===== config.mk =====
export PLATFORM = ihp-sg13g2
export DESIGN_NAME = hilo_ctrl_flat
export DESIGN_NICKNAME = d
export VERILOG_FILES = /design/src/rtl/hilo_ctrl_if.sv /design/src/rtl/hilo_ctrl.sv /design/src/flat_wrapper.sv
export SDC_FILE = /design/constraint.sdc
export NUM_CORES = 1
export LEC_CHECK = 0
export ABC_AREA = 1
export BUFFER_PORTS_ARGS = -buffer_cell sg13g2_buf_2
export CORE_MARGIN = 20
export CORE_UTILIZATION = 55
export CTS_CLUSTER_SIZE = 6
export DETAILED_ROUTE_END_ITERATION = 8
export PLACE_DENSITY = 0.95
export RECOVER_POWER = 100
export SETUP_SLACK_MARGIN = 0.1
export SLEW_MARGIN = 20
export SYNTH_ARGS = -nofsm -noshare
export SYNTH_HDL_FRONTEND = slang
export SYNTH_SLANG_ARGS = --single-unit

===== constraint.sdc =====
create_clock -name clk -period 2.02 [get_ports clk]
set_input_delay 0.404 -clock clk [delete_from_list [all_inputs] [get_ports clk]]
set_output_delay 0.404 -clock clk [all_outputs]
set_load 0.02 [all_outputs]

===== src/rtl/hilo_ctrl_if.sv =====
// Handshake and data bundle between the pipeline, the HI/LO controller and the multiply-divide unit.
// The slave modport is the controller's view; the master modport drives the pipeline and unit side.
interface hilo_ctrl_if;
    logic        op_valid;
    logic [2:0]  op;
    logic [31:0] rs_val;
    logic [31:0] rt_val;
    logic        stall;
    logic [31:0] rdata;
    logic        rdata_valid;
    logic        md_m;
    logic        md_d;
    logic [1:0]  md_op;
    logic [31:0] md_a;
    logic [31:0] md_b;
    logic [31:0] md_hi;
    logic [31:0] md_lo;
    logic        md_hiw;
    logic        md_low;
    logic        md_idle;
    logic [31:0] hi_q;
    logic [31:0] lo_q;
    logic        err;

    modport slave (
        input  op_valid, op, rs_val, rt_val, md_hi, md_lo, md_hiw, md_low, md_idle,
        output stall, rdata, rdata_valid, md_m, md_d, md_op, md_a, md_b, hi_q, lo_q, err
    );

    modport master (
        output op_valid, op, rs_val, rt_val, md_hi, md_lo, md_hiw, md_low, md_idle,
        input  stall, rdata, rdata_valid, md_m, md_d, md_op, md_a, md_b, hi_q, lo_q, err
    );
endinterface


===== src/rtl/hilo_ctrl.sv =====
// HI/LO register controller: mt*/mf* complete in one cycle (mf* data one cycle later); mult/div go through
// ISSUE/WAIT to the multiply-divide unit. Any instruction presented outside IDLE is stalled with no side effects.
module hilo_ctrl #(
    parameter int TIMEOUT = 32
) (
    input  logic         clk,
    input  logic         reset,
    hilo_ctrl_if.slave   hl
);
    typedef enum logic [1:0] {S_IDLE, S_ISSUE, S_WAIT, S_ERR} state_t;

    localparam logic [7:0] LP_LAST_WAIT = 8'(TIMEOUT - 1);

    state_t      r_state;
    logic [7:0]  r_cnt;
    logic [31:0] r_hi;
    logic [31:0] r_lo;
    logic [31:0] r_rdata;
    logic        r_rdata_vld;
    logic [31:0] r_md_a;
    logic [31:0] r_md_b;
    logic [1:0]  r_md_op;
    logic        r_err;
    logic        w_issue_go;

    // Start pulse lives in the single ISSUE cycle where the unit reports idle.
    assign w_issue_go     = (r_state == S_ISSUE) && hl.md_idle;
    assign hl.md_m        = w_issue_go && !r_md_op[1];
    assign hl.md_d        = w_issue_go &&  r_md_op[1];
    assign hl.stall       = hl.op_valid && (r_state != S_IDLE);
    assign hl.rdata       = r_rdata;
    assign hl.rdata_valid = r_rdata_vld;
    assign hl.md_op       = r_md_op;
    assign hl.md_a        = r_md_a;
    assign hl.md_b        = r_md_b;
    assign hl.hi_q        = r_hi;
    assign hl.lo_q        = r_lo;
    assign hl.err         = r_err;

    always_ff @(posedge clk or negedge reset) begin
        if (!reset) begin
            r_state     <= S_IDLE;
            r_cnt       <= 8'd0;
            r_hi        <= 32'd0;
            r_lo        <= 32'd0;
            r_rdata     <= 32'd0;
            r_rdata_vld <= 1'b0;
            r_md_a      <= 32'd0;
            r_md_b      <= 32'd0;
            r_md_op     <= 2'b00;
            r_err       <= 1'b0;
        end else begin
            r_rdata_vld <= 1'b0;
            case (r_state)
                S_IDLE: begin
                    if (hl.op_valid) begin
                        if (!hl.op[2]) begin
                            r_md_a  <= hl.rs_val;
                            r_md_b  <= hl.rt_val;
                            r_md_op <= hl.op[1:0];
                            r_state <= S_ISSUE;
                        end else begin
                            case (hl.op[1:0])
                                2'b00:   r_hi <= hl.rs_val;
                                2'b01:   r_lo <= hl.rs_val;
                                2'b10: begin
                                    r_rdata     <= r_hi;
                                    r_rdata_vld <= 1'b1;
                                end
                                default: begin
                                    r_rdata     <= r_lo;
                                    r_rdata_vld <= 1'b1;
                                end
                            endcase
                        end
                    end
                end
                S_ISSUE: begin
                    if (hl.md_idle) begin
                        r_cnt   <= 8'd0;
                        r_state <= S_WAIT;
                    end
                end
                S_WAIT: begin
                    if (hl.md_hiw) r_hi <= hl.md_hi;
                    if (hl.md_low) r_lo <= hl.md_lo;
                    // Completion wins over timeout when both land on the last counted cycle.
                    if (hl.md_hiw && hl.md_low) begin
                        r_state <= S_IDLE;
                    end else if (r_cnt == LP_LAST_WAIT) begin
                        r_state <= S_ERR;
                        r_err   <= 1'b1;
                    end else begin
                        r_cnt <= r_cnt + 8'd1;
                    end
                end
                default: begin
                    r_err <= 1'b1;
                end
            endcase
        end
    end
endmodule


===== src/flat_wrapper.sv =====
// flat-port wrapper written by rule: the top's interface ports become plain ports
module hilo_ctrl_flat 
#(
    parameter int TIMEOUT = 32
)
  (clk, reset, hl_op_valid, hl_op, hl_rs_val, hl_rt_val, hl_md_hi, hl_md_lo, hl_md_hiw, hl_md_low, hl_md_idle, hl_stall, hl_rdata, hl_rdata_valid, hl_md_m, hl_md_d, hl_md_op, hl_md_a, hl_md_b, hl_hi_q, hl_lo_q, hl_err);
  hilo_ctrl_if hl_i ();
  input  logic clk;
  input  logic reset;
  input wire logic [$bits(hl_i.op_valid)-1:0] hl_op_valid;
  input wire logic [$bits(hl_i.op)-1:0] hl_op;
  input wire logic [$bits(hl_i.rs_val)-1:0] hl_rs_val;
  input wire logic [$bits(hl_i.rt_val)-1:0] hl_rt_val;
  input wire logic [$bits(hl_i.md_hi)-1:0] hl_md_hi;
  input wire logic [$bits(hl_i.md_lo)-1:0] hl_md_lo;
  input wire logic [$bits(hl_i.md_hiw)-1:0] hl_md_hiw;
  input wire logic [$bits(hl_i.md_low)-1:0] hl_md_low;
  input wire logic [$bits(hl_i.md_idle)-1:0] hl_md_idle;
  output wire logic [$bits(hl_i.stall)-1:0] hl_stall;
  output wire logic [$bits(hl_i.rdata)-1:0] hl_rdata;
  output wire logic [$bits(hl_i.rdata_valid)-1:0] hl_rdata_valid;
  output wire logic [$bits(hl_i.md_m)-1:0] hl_md_m;
  output wire logic [$bits(hl_i.md_d)-1:0] hl_md_d;
  output wire logic [$bits(hl_i.md_op)-1:0] hl_md_op;
  output wire logic [$bits(hl_i.md_a)-1:0] hl_md_a;
  output wire logic [$bits(hl_i.md_b)-1:0] hl_md_b;
  output wire logic [$bits(hl_i.hi_q)-1:0] hl_hi_q;
  output wire logic [$bits(hl_i.lo_q)-1:0] hl_lo_q;
  output wire logic [$bits(hl_i.err)-1:0] hl_err;
  assign hl_i.op_valid = hl_op_valid;
  assign hl_i.op = hl_op;
  assign hl_i.rs_val = hl_rs_val;
  assign hl_i.rt_val = hl_rt_val;
  assign hl_i.md_hi = hl_md_hi;
  assign hl_i.md_lo = hl_md_lo;
  assign hl_i.md_hiw = hl_md_hiw;
  assign hl_i.md_low = hl_md_low;
  assign hl_i.md_idle = hl_md_idle;
  assign hl_stall = hl_i.stall;
  assign hl_rdata = hl_i.rdata;
  assign hl_rdata_valid = hl_i.rdata_valid;
  assign hl_md_m = hl_i.md_m;
  assign hl_md_d = hl_i.md_d;
  assign hl_md_op = hl_i.md_op;
  assign hl_md_a = hl_i.md_a;
  assign hl_md_b = hl_i.md_b;
  assign hl_hi_q = hl_i.hi_q;
  assign hl_lo_q = hl_i.lo_q;
  assign hl_err = hl_i.err;
  hilo_ctrl #(.TIMEOUT(TIMEOUT)) u_core (.clk(clk), .reset(reset), .hl(hl_i));
endmodule

After elaboration in Yosys (flattened, before gate mapping)
Index checks and enable logic that the tools add are counted.

Word-level logic and storage cells: 80. Input port bits: 137. Register bits after elaboration: 174. Output and inout bits: 167.

Multiplexer cells: 28. Bitwise operators: 3. Add/sub/neg operators: 1. Reductions and logical operators: 21. Equality and inequality tests: 17.

Operator list (count): $mux W32 (8); $pmux W32 S2 (3); $mux W8 (3); $ne A2 B2 Y1 const B (8); $pmux W8 S2 (1); $reduce_and A5 Y1 (3); $mux W2 (5); $add A8 B1 Y8 const B (1); $eq A8 B5 Y1 const B (1); $reduce_and A4 Y1 (2); $mux W1 (6); $ne A2 B1 Y1 const B (3); $pmux W2 S3 (1); $reduce_and A3 Y1 (2); $reduce_bool A2 Y1 (3); $logic_and A1 B1 Y1 (5); $eq A2 B1 Y1 const B (2); $eq A2 B2 Y1 const B (2); $logic_not A2 Y1 (2); $reduce_or A2 Y1 (2); $ne A3 B1 Y1 const B (1); $not A1 Y1 (3); $reduce_bool A3 Y1 (1); $pmux W1 S2 (1); $logic_not A1 Y1 (1).

Logic depth before layout (Yosys ltp)
Gate-level depths: netlist of the first run.

Depth in word-level cells: 6. Gate-level depth with buffers: 9. Mapped depth without buffers: 8.

Worst setup path after synthesis of the first run
OpenSTA, ideal clock, no wires.

Path kind: in2out. Start: input hl_md_idle. End: output hl_md_d. Arrival: 0.719 ns. Path slack: 0.897 ns. Data required time: 1.616 ns. Buffers on the path: 1. Cell stages on the path: 3. Path through: nand3_1 -> buf_2 -> nor2b_1.

Longest elaborated chain between the ends: 2.

Ends and longest elaborated chain: start, declared (RTL line flat_wrapper.sv:18) `input wire logic [$bits(hl_i.md_idle)-1:0] hl_md_idle;`; $logic_and A1 B1 Y1 (RTL line hilo_ctrl.sv:27) `assign w_issue_go = (r_state == S_ISSUE) && hl.md_idle;`; $logic_and A1 B1 Y1 (RTL line hilo_ctrl.sv:29) `assign hl.md_d = w_issue_go && r_md_op[1];`; end, declared (RTL line flat_wrapper.sv:23) `output wire logic [$bits(hl_i.md_d)-1:0] hl_md_d;`.

Every way passes these cells.

Final worst setup path of the first run
Start: register u_core.r_state[0]. End: register u_core.r_rdata[22] (netlist: u_core.hl.rdata[22]).

Longest elaborated chain between the ends: 2.

Ends and longest elaborated chain: start, declared (RTL line hilo_ctrl.sv:14) `state_t r_state;`; start signal, assigned (RTL line hilo_ctrl.sv:42) `r_state <= S_IDLE;`; start signal, assigned (RTL line hilo_ctrl.sv:61) `r_state <= S_ISSUE;`; start signal, assigned (RTL line hilo_ctrl.sv:81) `r_state <= S_WAIT;`; $logic_not A2 Y1 (RTL line hilo_ctrl.sv:54) `case (r_state)`; $reduce_and A4 Y1 (no source line); end signal, assigned (RTL line hilo_ctrl.sv:67) `r_rdata <= r_hi;`; end signal, assigned (RTL line hilo_ctrl.sv:71) `r_rdata <= r_lo;`; end, declared (RTL line hilo_ctrl.sv:18) `logic [31:0] r_rdata;`.

Every way passes these cells. A chain may end at the register's enable or synchronous reset.

==> results of run 1 <==
area by class of cell:
| class | count | area (sq um) | area share (%) |
|---|---|---|---|
| repair buffers | 410 | 3240 | 17.4 |
| inverters | 80 | 443 | 2.37 |
| multi-input cells | 519 | 4870 | 26.1 |
| flip-flops and latches | 174 | 8520 | 45.7 |
| clock buffers | 49 | 1500 | 8.06 |
| clock inverters | 14 | 76.2 | 0.408 |
metrics by stage:
step                      hold slack (ns)  worst slack, ns  power, uW  util [%]
after floorplan                     0.277            0.897      10200         -
after global placement              0.277            0.584      12000      68.0
after detailed placement            0.273            0.515      12200      68.0
after CTS                           0.213            0.479      15800      74.1
after global routing                0.189            0.244      16100      72.5
final                               0.229            0.371      15400      72.5
per-layer routing:
metal | track usage (%) | vias up | part of all wire, %
Metal3 | 16.4 | 298 | 38
Metal1 | - | 3677 | -
Metal4 | 0.588 | 2 | 5.3
Metal2 | 33.2 | 3507 | 56
Metal5 | 0 | - | 0.097
worst paths after layout:
kind,start,slack [ns],end,cells after the start
max,u_core.r_state[0],0.37,u_core.hl.rdata[22],7
min reg2reg,u_core.hl.md_a[12],0.29,u_core.hl.md_a[12],2
max in group asynchronous,reset,0.91,u_core.hl.md_b[23],4
min in group asynchronous,reset,0.54,u_core.hl.lo_q[1],2
max reg2reg,u_core.r_state[0],0.37,u_core.hl.rdata[22],7
min,hl_rt_val[14],0.23,u_core.hl.md_b[14],2
kinds of logic (layout without fill, tap and decap cells):
| family | after synthesis | in the layout | share of synthesized area [%] |
|---|---|---|---|
| and+or+nand+nor | 253 | 253 | 13.4 |
| AOI/OAI and AO/OA | 216 | 216 | 14.4 |
| DFF | 174 | 174 | 58.5 |
| buffers and inverters | 130 | 553 | 7.38 |
| muxes | 50 | 50 | 6.23 |
sequential cells by signal, summed over array words and instances (netlist names):
| signal | cells |
|---|---|
| u_core.hl.err | 1 |
| u_core.hl.hi_q | 32 |
| u_core.hl.lo_q | 32 |
| u_core.hl.md_a | 32 |
| u_core.hl.md_b | 32 |
| u_core.hl.md_op | 2 |
| u_core.hl.rdata | 32 |
| u_core.hl.rdata_valid | 1 |
| u_core.r_cnt | 8 |
| u_core.r_state | 2 |
Yosys cell counts, drive strengths merged:
cell / instances
nor2: 89
buf: 50
nor2b: 4
o21ai: 84
nand4: 1
dfrbpq: 174
inv: 80
nand2: 135
a21o: 18
and2: 1
a22oi: 1
nor3: 9
mux2: 50
nand2b: 1
nand3: 13
a21oi: 113
power by group through the flow:
stage	sequential [uW]	clock, uW	combinational, uW
6_report	7550	3490	4340
5_1_grt	7670	3660	4730
4_1_cts	7560	3500	4720
3_5_place_dp	7580	0	4640
3_3_place_gp	7520	0	4500
2_1_floorplan	8260	0	1930
placed cells by master (no fill, tap or decap):
cell / netlist / final
o21ai_1: 84 / 84
buf_1: 12 / 273
nor2_1: 86 / 88
buf_16: 0 / 16
nor3_1: 6 / 6
a21oi_2: 14 / 1
nor2b_2: 1 / 1
a22oi_1: 1 / 1
inv_1: 77 / 92
buf_2: 15 / 135
inv_2: 2 / 1
mux2_1: 50 / 50
nand3_1: 13 / 13
nand4_1: 1 / 1
nor3_2: 3 / 3
nand2_2: 7 / 3
nor2b_1: 3 / 3
nor2_2: 3 / 1
dfrbpq_1: 174 / 174
a21o_1: 18 / 18
nand2b_1: 1 / 1
and2_1: 1 / 1
buf_4: 15 / 1
a21oi_1: 99 / 112
nand2_1: 128 / 132
buf_8: 8 / 34
inv_4: 1 / 1
==> impl_metrics.ini, run 1 <==
[outcome]
outcome = finished with violations
violations = max-fanout violations

[timing]
fmax_mhz = 607
relSlewSlack_pct = 85.7
fin_crit_sh_pct = 81.6
slew_viol_final = 0
fin_setup_tns_ns = 0
skew_ns = 0.00793
worstMarginPinSlew_ns = 0.359
fanout_violations = 1
rsz0062_at_grt = no
finalCriticalPeriod_ns = 1.65
setup_viol = 0
final_hold_viol_count = 0

[layout]
final_nets = 1371
fin_cells = 1246
nFillCells = 1196
synthToLayoutAreaGrowth_pct = 28.2
antennaDiodeCount = 0
drive_gt1_share_pct = 15.8
fin_area_sq_um = 18700

[critical_path]
path_buf_inv = 2
critPathMaxFanout = 8
critPathCaptureType = flip-flop
cp_cell_sequence = nor2_1 > nand2_1 > nor3_2 > buf_1 > buf_1 > nor2_1 > a21oi_1
crit_slowest_cell = nor3_2
worst-setup-path-type = flip-flop to flip-flop
slowest_delay_ns = 0.33
arrival_ns = 1.89
critPathLaunchType = flip-flop
worstPathRequired_ns = 2.26
crit_family = simple AND/OR/NAND/NOR gates

[pwr]
p_leak_uw = 0.575
p_int_uw = 10800
seq_power_share_pct = 49.1
pwr_density_cell_nw_per_um2 = 824
ir_drop_mv = 6.58
combinationalPowerShare_pct = 28.2
p_clk_share_pct = 22.7
swShare_pct = 30.1
p_sw_uw = 4620

[floorplanning]
num_rows = 42
start_util_pct = 56.5
die_area_sq_um = 41100
die_h_um = 203
die_w_um = 203
core_area_sq_um = 25800
boundaryPins = 304
tap_cells = 0

[detailed_routing]
metal2Wirelength_mm = 21.3
routedWlPerCell_um = 30.5
drc = 0
routed_wl_mm = 38.0
drt_iter0_drc = 606
vias_per_cell = 6.01
ant_nets = 0
first_pass_iters = 5
metal3_length_mm = 14.6
vias = 7484
wl_metal4_mm = 2.02

[yosys]
synth_top_area_share_pct = 58.5
synth_warnings = 1
syn_nets = 960
synth_area_sq_um = 14600
synth_area_leaders = dfrbpq_1 59%, nand2_1 6.4%, mux2_1 6.2%
ys_seq_area_share_pct = 58.5
syn_area_per_cell_sq_um = 17.7
yosysUniqueCellTypes = 26
synth-seq-cells = 174
synth.largest_area_cell = dfrbpq_1
synthCells = 823

[cts]
clk_pin_slew_ns = 0.03
cts_resized = 0
clkLatencyLatePin_ns = 0.37
cts_buffer_depth = 3
cts.sinks = 174
numCtsBuffers = 49
postCtsSetupBuffers = 0
root_buffer = buf_8
postCtsHoldBufs = 0
htree_levels = 5
cts_tree = built

[place]
hpwl_mm = 30.4
portBuffers = 303
placed_area_sq_um = 17500
place_inst = 1183
routabilityCongestion = 0.609

[global_routing]
grt_usage_pct = 12.0
grt_pass1_vias = 7313
antenna_found_initial = 0
grt_first_pass_wirelength_mm = 56.0
grt_max_degree = 17
overflow = 0

[flow_run]
max-cap-violations = 0

[hold_path]
hp-class = input port to flip-flop
(Power assumes the default switching activity.)
==> inputs of run 2 (changes only) <==
Settings changed: ABC_AREA 1 to 0, CORE_UTILIZATION 55 to 51, PLACE_DENSITY 0.95 to 0.91.
Clock period 2.02 ns to 1.52 ns, I/O delays scaled along.
==> run 2 against run 1 <==
The flow still finishes with violations (max-fanout violations). Clock skew fell by 0.0020 ns. Total power rose by 36%. Via count down 17%. Register-to-register slack worse by 0.23 ns. Setup slack got worse by 0.23 ns. Cell area rose by 0.53%. Critical endpoint is now hl_md_m. Largest power group unchanged.
==> impl_metrics.ini, run 2 <==
[timing]
layout_setup_ws_ns = 0.139
fmax_mhz = 724
slew_viol_final = 0
skew_ns = 0.00590
rsz0062_at_grt = yes
relSlewSlack_pct = 86.7
worstMarginPinSlew_ns = 0.333
fanout_violations = 1
setup_viol = 0
final_hold_viol_count = 0
fin_setup_tns_ns = 0
finalCriticalPeriod_ns = 1.38
fin_crit_sh_pct = 90.9

[cts]
clkLatencyLatePin_ns = 0.37
root_buffer = buf_8
htree_levels = 5
postCtsHoldBufs = 0
cts_tree = built
clk_pin_slew_ns = 0.03
numCtsBuffers = 49
cts.sinks = 174
cts_buffer_depth = 3

[pwr]
p_int_uw = 15200
p_sw_uw = 5730
p_clk_share_pct = 22.2
pwr_density_cell_nw_per_um2 = 1120
combinationalPowerShare_pct = 29.2
swShare_pct = 27.4
seq_power_share_pct = 48.6
ir_drop_mv = 11.5
p_leak_uw = 0.686

[global_routing]
grt_max_degree = 17
grt_pass1_vias = 6615
grt_usage_pct = 10.7
antenna_found_initial = 0
use_metal2_pct = 27.9
use_metal4_pct = 0.515
overflow = 0
grt_first_pass_wirelength_mm = 51.4
use_metal3_pct = 15.7
busiest_layer = Metal2

[place]
portBuffers = 303
dpl_worst_slack_ns = 0.0626
routabilityCongestion = 0.590
hpwl_mm = 28.3

[floorplanning]
die_h_um = 208
die_area_sq_um = 43400
die_w_um = 208
core_area_sq_um = 27300
num_rows = 43
tap_cells = 0
boundaryPins = 304
start_util_pct = 53.0

[yosys]
syn_area_per_cell_sq_um = 23.4
synth_area_leaders = dfrbpq_1 59%, mux2_1 24%, o21ai_1 2.5%
ys_seq_area_share_pct = 58.9
yosysMostFrequentCell = mux2_1
synthCells = 619
synth-seq-cells = 174
synth_warnings = 1
synth.largest_area_cell = dfrbpq_1
synth_area_sq_um = 14500
synth_ff_type = dfrbpq_1
synth_top_area_share_pct = 58.9
syn_nets = 756
yosysUniqueCellTypes = 27
ys_top_cells_by_count = 195 x mux2_1, 174 x dfrbpq_1, 40 x nand2_1, 40 x o21ai_1, 38 x a21oi_1

[detailed_routing]
drt_iter0_drc = 343
drc = 0
vias = 6231
first_pass_iters = 4
vias_per_cell = 5.96
routedWlPerCell_um = 33.8
routed_wl_mm = 35.3
ant_nets = 0

[critical_path]
crit_family = buffers and inverters
critPathCaptureType = output port
cp_cell_sequence = buf_1 > nor2b_2 > nand2_2 > nor2_1 > buf_2
crit_slowest_cell = dfrbpq_1
path_buf_inv = 2
critPathLaunchType = flip-flop
slowest_delay_ns = 0.21
critPathMaxFanout = 6
arrival_ns = 1.08
worstPathRequired_ns = 1.22
worst-setup-path-type = flip-flop to output port

[layout]
synthToLayoutAreaGrowth_pct = 29.7
final_util_pct = 68.7
antennaDiodeCount = 0
regArea_sq_um = 8520
multi_input_comb_area_sq_um = 5310
nFillCells = 1251
final_cell_mix = 256 x buf_1, 195 x mux2_1, 174 x dfrbpq_1
drive_gt1_share_pct = 19.4
mostFrequentLayoutCell = buf_1
final_nets = 1170

[flow_run]
max-cap-violations = 0

[hold_path]
hp-class = input port to flip-flop

[outcome]
violations = max-fanout violations
outcome = finished with violations
## run 2: kinds of logic after synthesis
| logic type | count (synthesis) | synth area share, % |
|---|---|---|
| AOI/OAI and AO/OA | 88 | 5.74 |
| muxes | 195 | 24.5 |
| DFF | 174 | 58.9 |
| and+or+nand+nor | 109 | 6.55 |
| buffers and inverters | 53 | 4.34 |
## run 2: power by group through the flow
stage               sequential, uW  combinational [uW]  clock (uW)
global placement             10100                6460           0
detailed placement           10200                6610           0
CTS                          10200                6670        4680
global route                 10400                6590        4890
finish                       10200                6110        4650
floorplan                    11200                2860           0
## run 2: path summary, 6_finish.rpt
kind                               startpoint            endpoint  slack [ns]  cells past startpoint
min reg2reg                u_core.hl.rdata[3]  u_core.hl.rdata[3]        0.28                      2
min                             hl_rt_val[23]  u_core.hl.md_b[23]        0.13                      2
max reg2reg                 u_core.r_state[1]  u_core.hl.lo_q[21]        0.14                      7
max                         u_core.r_state[1]             hl_md_m        0.14                      5
min in group asynchronous               reset  u_core.hl.md_b[15]        0.39                      2
max in group asynchronous               reset  u_core.hl.hi_q[28]        0.41                      4
## run 2: metal layers
| layer | vias up | wire length (um) |
|---|---|---|
| Metal5 | - | 0 |
| Metal2 | 2921 | 19600 |
| Metal1 | 3157 | - |
| Metal4 | 0 | 1140 |
| Metal3 | 153 | 14600 |
## run 2: metrics by stage
step | instances | power, uW | instance area, sq um | hold slack, ns
2_1_floorplan | 619 | 14000 | 14500 | 0.278
3_3_place_gp | 979 | 16600 | 17600 | 0.271
3_5_place_dp | 981 | 16800 | 17600 | 0.277
4_1_cts | 1044 | 21600 | 19200 | 0.105
5_1_grt | 1045 | 21800 | 18800 | 0.101
6_report | 1045 | 20900 | 18800 | 0.129
## run 2: what timing repair did
item | 4_1_cts | 5_1_grt
gates resized for setup | 2 | 4
endpoints found under the setup margin | 10 | 11
setup buffers | 0 | 1
pin swaps | 0 | 1
## run 2: layout make-up
class,count,area share [%]
clock inverters,14,0.406
multi-input cells,392,28.3
inverters,11,0.319
clock buffers,49,8.02
repair buffers,405,17.5
flip-flops and latches,174,45.4
==> inputs of run 3 (changes only) <==
Settings changed: TNS_END_PERCENT from default to 30.
Clock period 1.52 ns to 1.37 ns, I/O delays scaled along.
==> run 3 against run 2 <==
The run still ends with max-fanout violations unresolved. Sequential power is 11% higher. Critical path depth stayed put. Count of clock-buffer cells in the layout stayed put. First-iteration DRC count is 15% lower. Cell count is 0.29% lower. Die area stayed put. Via count is 1.6% higher. Non-clock buffer count is 3 lower. Cell area is 0.79% higher. Global-route usage is 0.16 points higher. Largest cell class unchanged.
==> impl_metrics.ini, run 3 (same netlist as run 2, synthesis figures left out) <==
[layout]
drive_gt1_share_pct = 21.6
final_cell_mix = 235 x buf_1, 195 x mux2_1, 172 x dfrbpq_1
nFillCells = 1213
synthToLayoutAreaGrowth_pct = 30.7
mostFrequentLayoutCell = buf_1
antennaDiodeCount = 0
fin_cells = 1042
final_nets = 1167

[critical_path]
worst-setup-path-type = flip-flop to output port
worstPathRequired_ns = 1.10
arrival_ns = 0.99
critPathMaxFanout = 6
slowest_delay_ns = 0.21
critPathCaptureType = output port
critPathLaunchType = flip-flop
cp_cell_sequence = buf_8 > nor2b_2 > nand2_2 > nor2_1 > buf_1
crit_family = buffers and inverters
crit_slowest_cell = dfrbpq_2
path_buf_inv = 2

[detailed_routing]
drc = 0
routed_wl_mm = 36.3
vias_per_cell = 6.07
vias = 6330
routedWlPerCell_um = 34.8
drt_iter0_drc = 293
ant_nets = 0
first_pass_iters = 4

[timing]
worstMarginPinSlew_ns = 0.322
slew_viol_final = 0
relSlewSlack_pct = 87.2
skew_ns = 0.0139
layout_setup_ws_ns = 0.109
fanout_violations = 1
fmax_mhz = 793
final_hold_viol_count = 0
fin_crit_sh_pct = 92.1
fin_setup_tns_ns = 0
finalCriticalPeriod_ns = 1.26
setup_viol = 0
rsz0062_at_grt = yes

[pwr]
pwr_density_cell_nw_per_um2 = 1240
total_power_uw = 23500
p_leak_uw = 0.684
ir_drop_mv = 10.2

[place]
dpl_worst_slack_ns = 0.0495
place_inst = 974
portBuffers = 303
hpwl_mm = 28.1
routabilityCongestion = 0.587

[floorplanning]
die_h_um = 208
start_util_pct = 53.0
boundaryPins = 304
die_area_sq_um = 43400
tap_cells = 0
num_rows = 43
die_w_um = 208
core_area_sq_um = 27300

[global_routing]
grt_max_degree = 17
overflow = 0
grt_usage_pct = 10.8
antenna_found_initial = 0
grt_pass1_vias = 6511
grt_first_pass_wirelength_mm = 51.9

[hold_path]
hp-class = input port to flip-flop

[cts]
clk_pin_slew_ns = 0.03
numCtsBuffers = 49
postCtsHoldBufs = 0
cts_tree = built
cts_buffer_depth = 3
cts.sinks = 174
root_buffer = buf_8
clkLatencyLatePin_ns = 0.38
htree_levels = 5

[outcome]
violations = max-fanout violations
outcome = finished with violations

[flow_run]
max-cap-violations = 0
[run 3: changes by cell type in the layout (fill, tap and decap cells not counted), sizes merged]
cell / change
buf: -3
[run 3: worst paths after layout]
kind                                             to  slack, ns           startpoint  depth (start not counted)
worst min-delay path              u_core.hl.md_b[6]       0.09         hl_rt_val[6]                          2
worst min register to register  u_core.hl.rdata[13]       0.28  u_core.hl.rdata[13]                          2
min in group asynchronous        u_core.hl.hi_q[30]       0.33                reset                          2
worst max-delay path                        hl_md_m       0.11    u_core.r_state[1]                          5
worst max register to register    u_core.hl.lo_q[2]       0.12    u_core.r_state[1]                          6
max in group asynchronous         u_core.hl.hi_q[5]       0.43                reset                          4
[run 3: final cells by class]
cell class | count | area [sq um] | area share [%]
Sequential cell | 174 | 8530 | 45.1
Clock inverter | 14 | 76.2 | 0.403
Multi-Input combinational cell | 392 | 5320 | 28.1
Inverter | 11 | 59.9 | 0.317
Timing Repair Buffer | 402 | 3420 | 18.1
Clock buffer | 49 | 1500 | 7.96
[run 3: worst reg2reg max path, stage by stage, from the launching register on]
cell	delay, ns
dfrbpq_2	0.22
nor2b_2	0.14
buf_1	0.16
buf_8	0.12
buf_2	0.16
mux2_1	0.21
mux2_1	0.12
[run 3: stage by stage]
| stage | util (%) | hold slack [ns] | cell area, sq um |
|---|---|---|---|
| after floorplan | - | 0.278 | 14500 |
| after global placement | 64.5 | 0.271 | 17600 |
| after detailed placement | 64.5 | 0.276 | 17600 |
| after CTS | 70.4 | 0.0696 | 19200 |
| after global routing | 69.2 | 0.0612 | 18900 |
| final | 69.2 | 0.0945 | 18900 |
[run 3: metal layers]
metal   routed length (um)  part of all wire (%)  GRT usage [%]  up-vias
Metal4                 939                   2.6          0.392        0
Metal3               14800                    41           15.5      143
Metal5                   0                     0              0        -
Metal2               20600                    57           29.0     3020
Metal1                   -                     -              -     3167
[run 3: timing repair]
action	4_1_cts	5_1_grt
resized for setup	8	7
pin swaps	1	4
endpoints found under the setup margin	13	49
setup buffers	1	4
[run 3: where the power goes]
group	internal [uW]	switching [uW]
combinational	3220	3750
sequential	10300	1060
clock	3490	1670
total	17000	6480
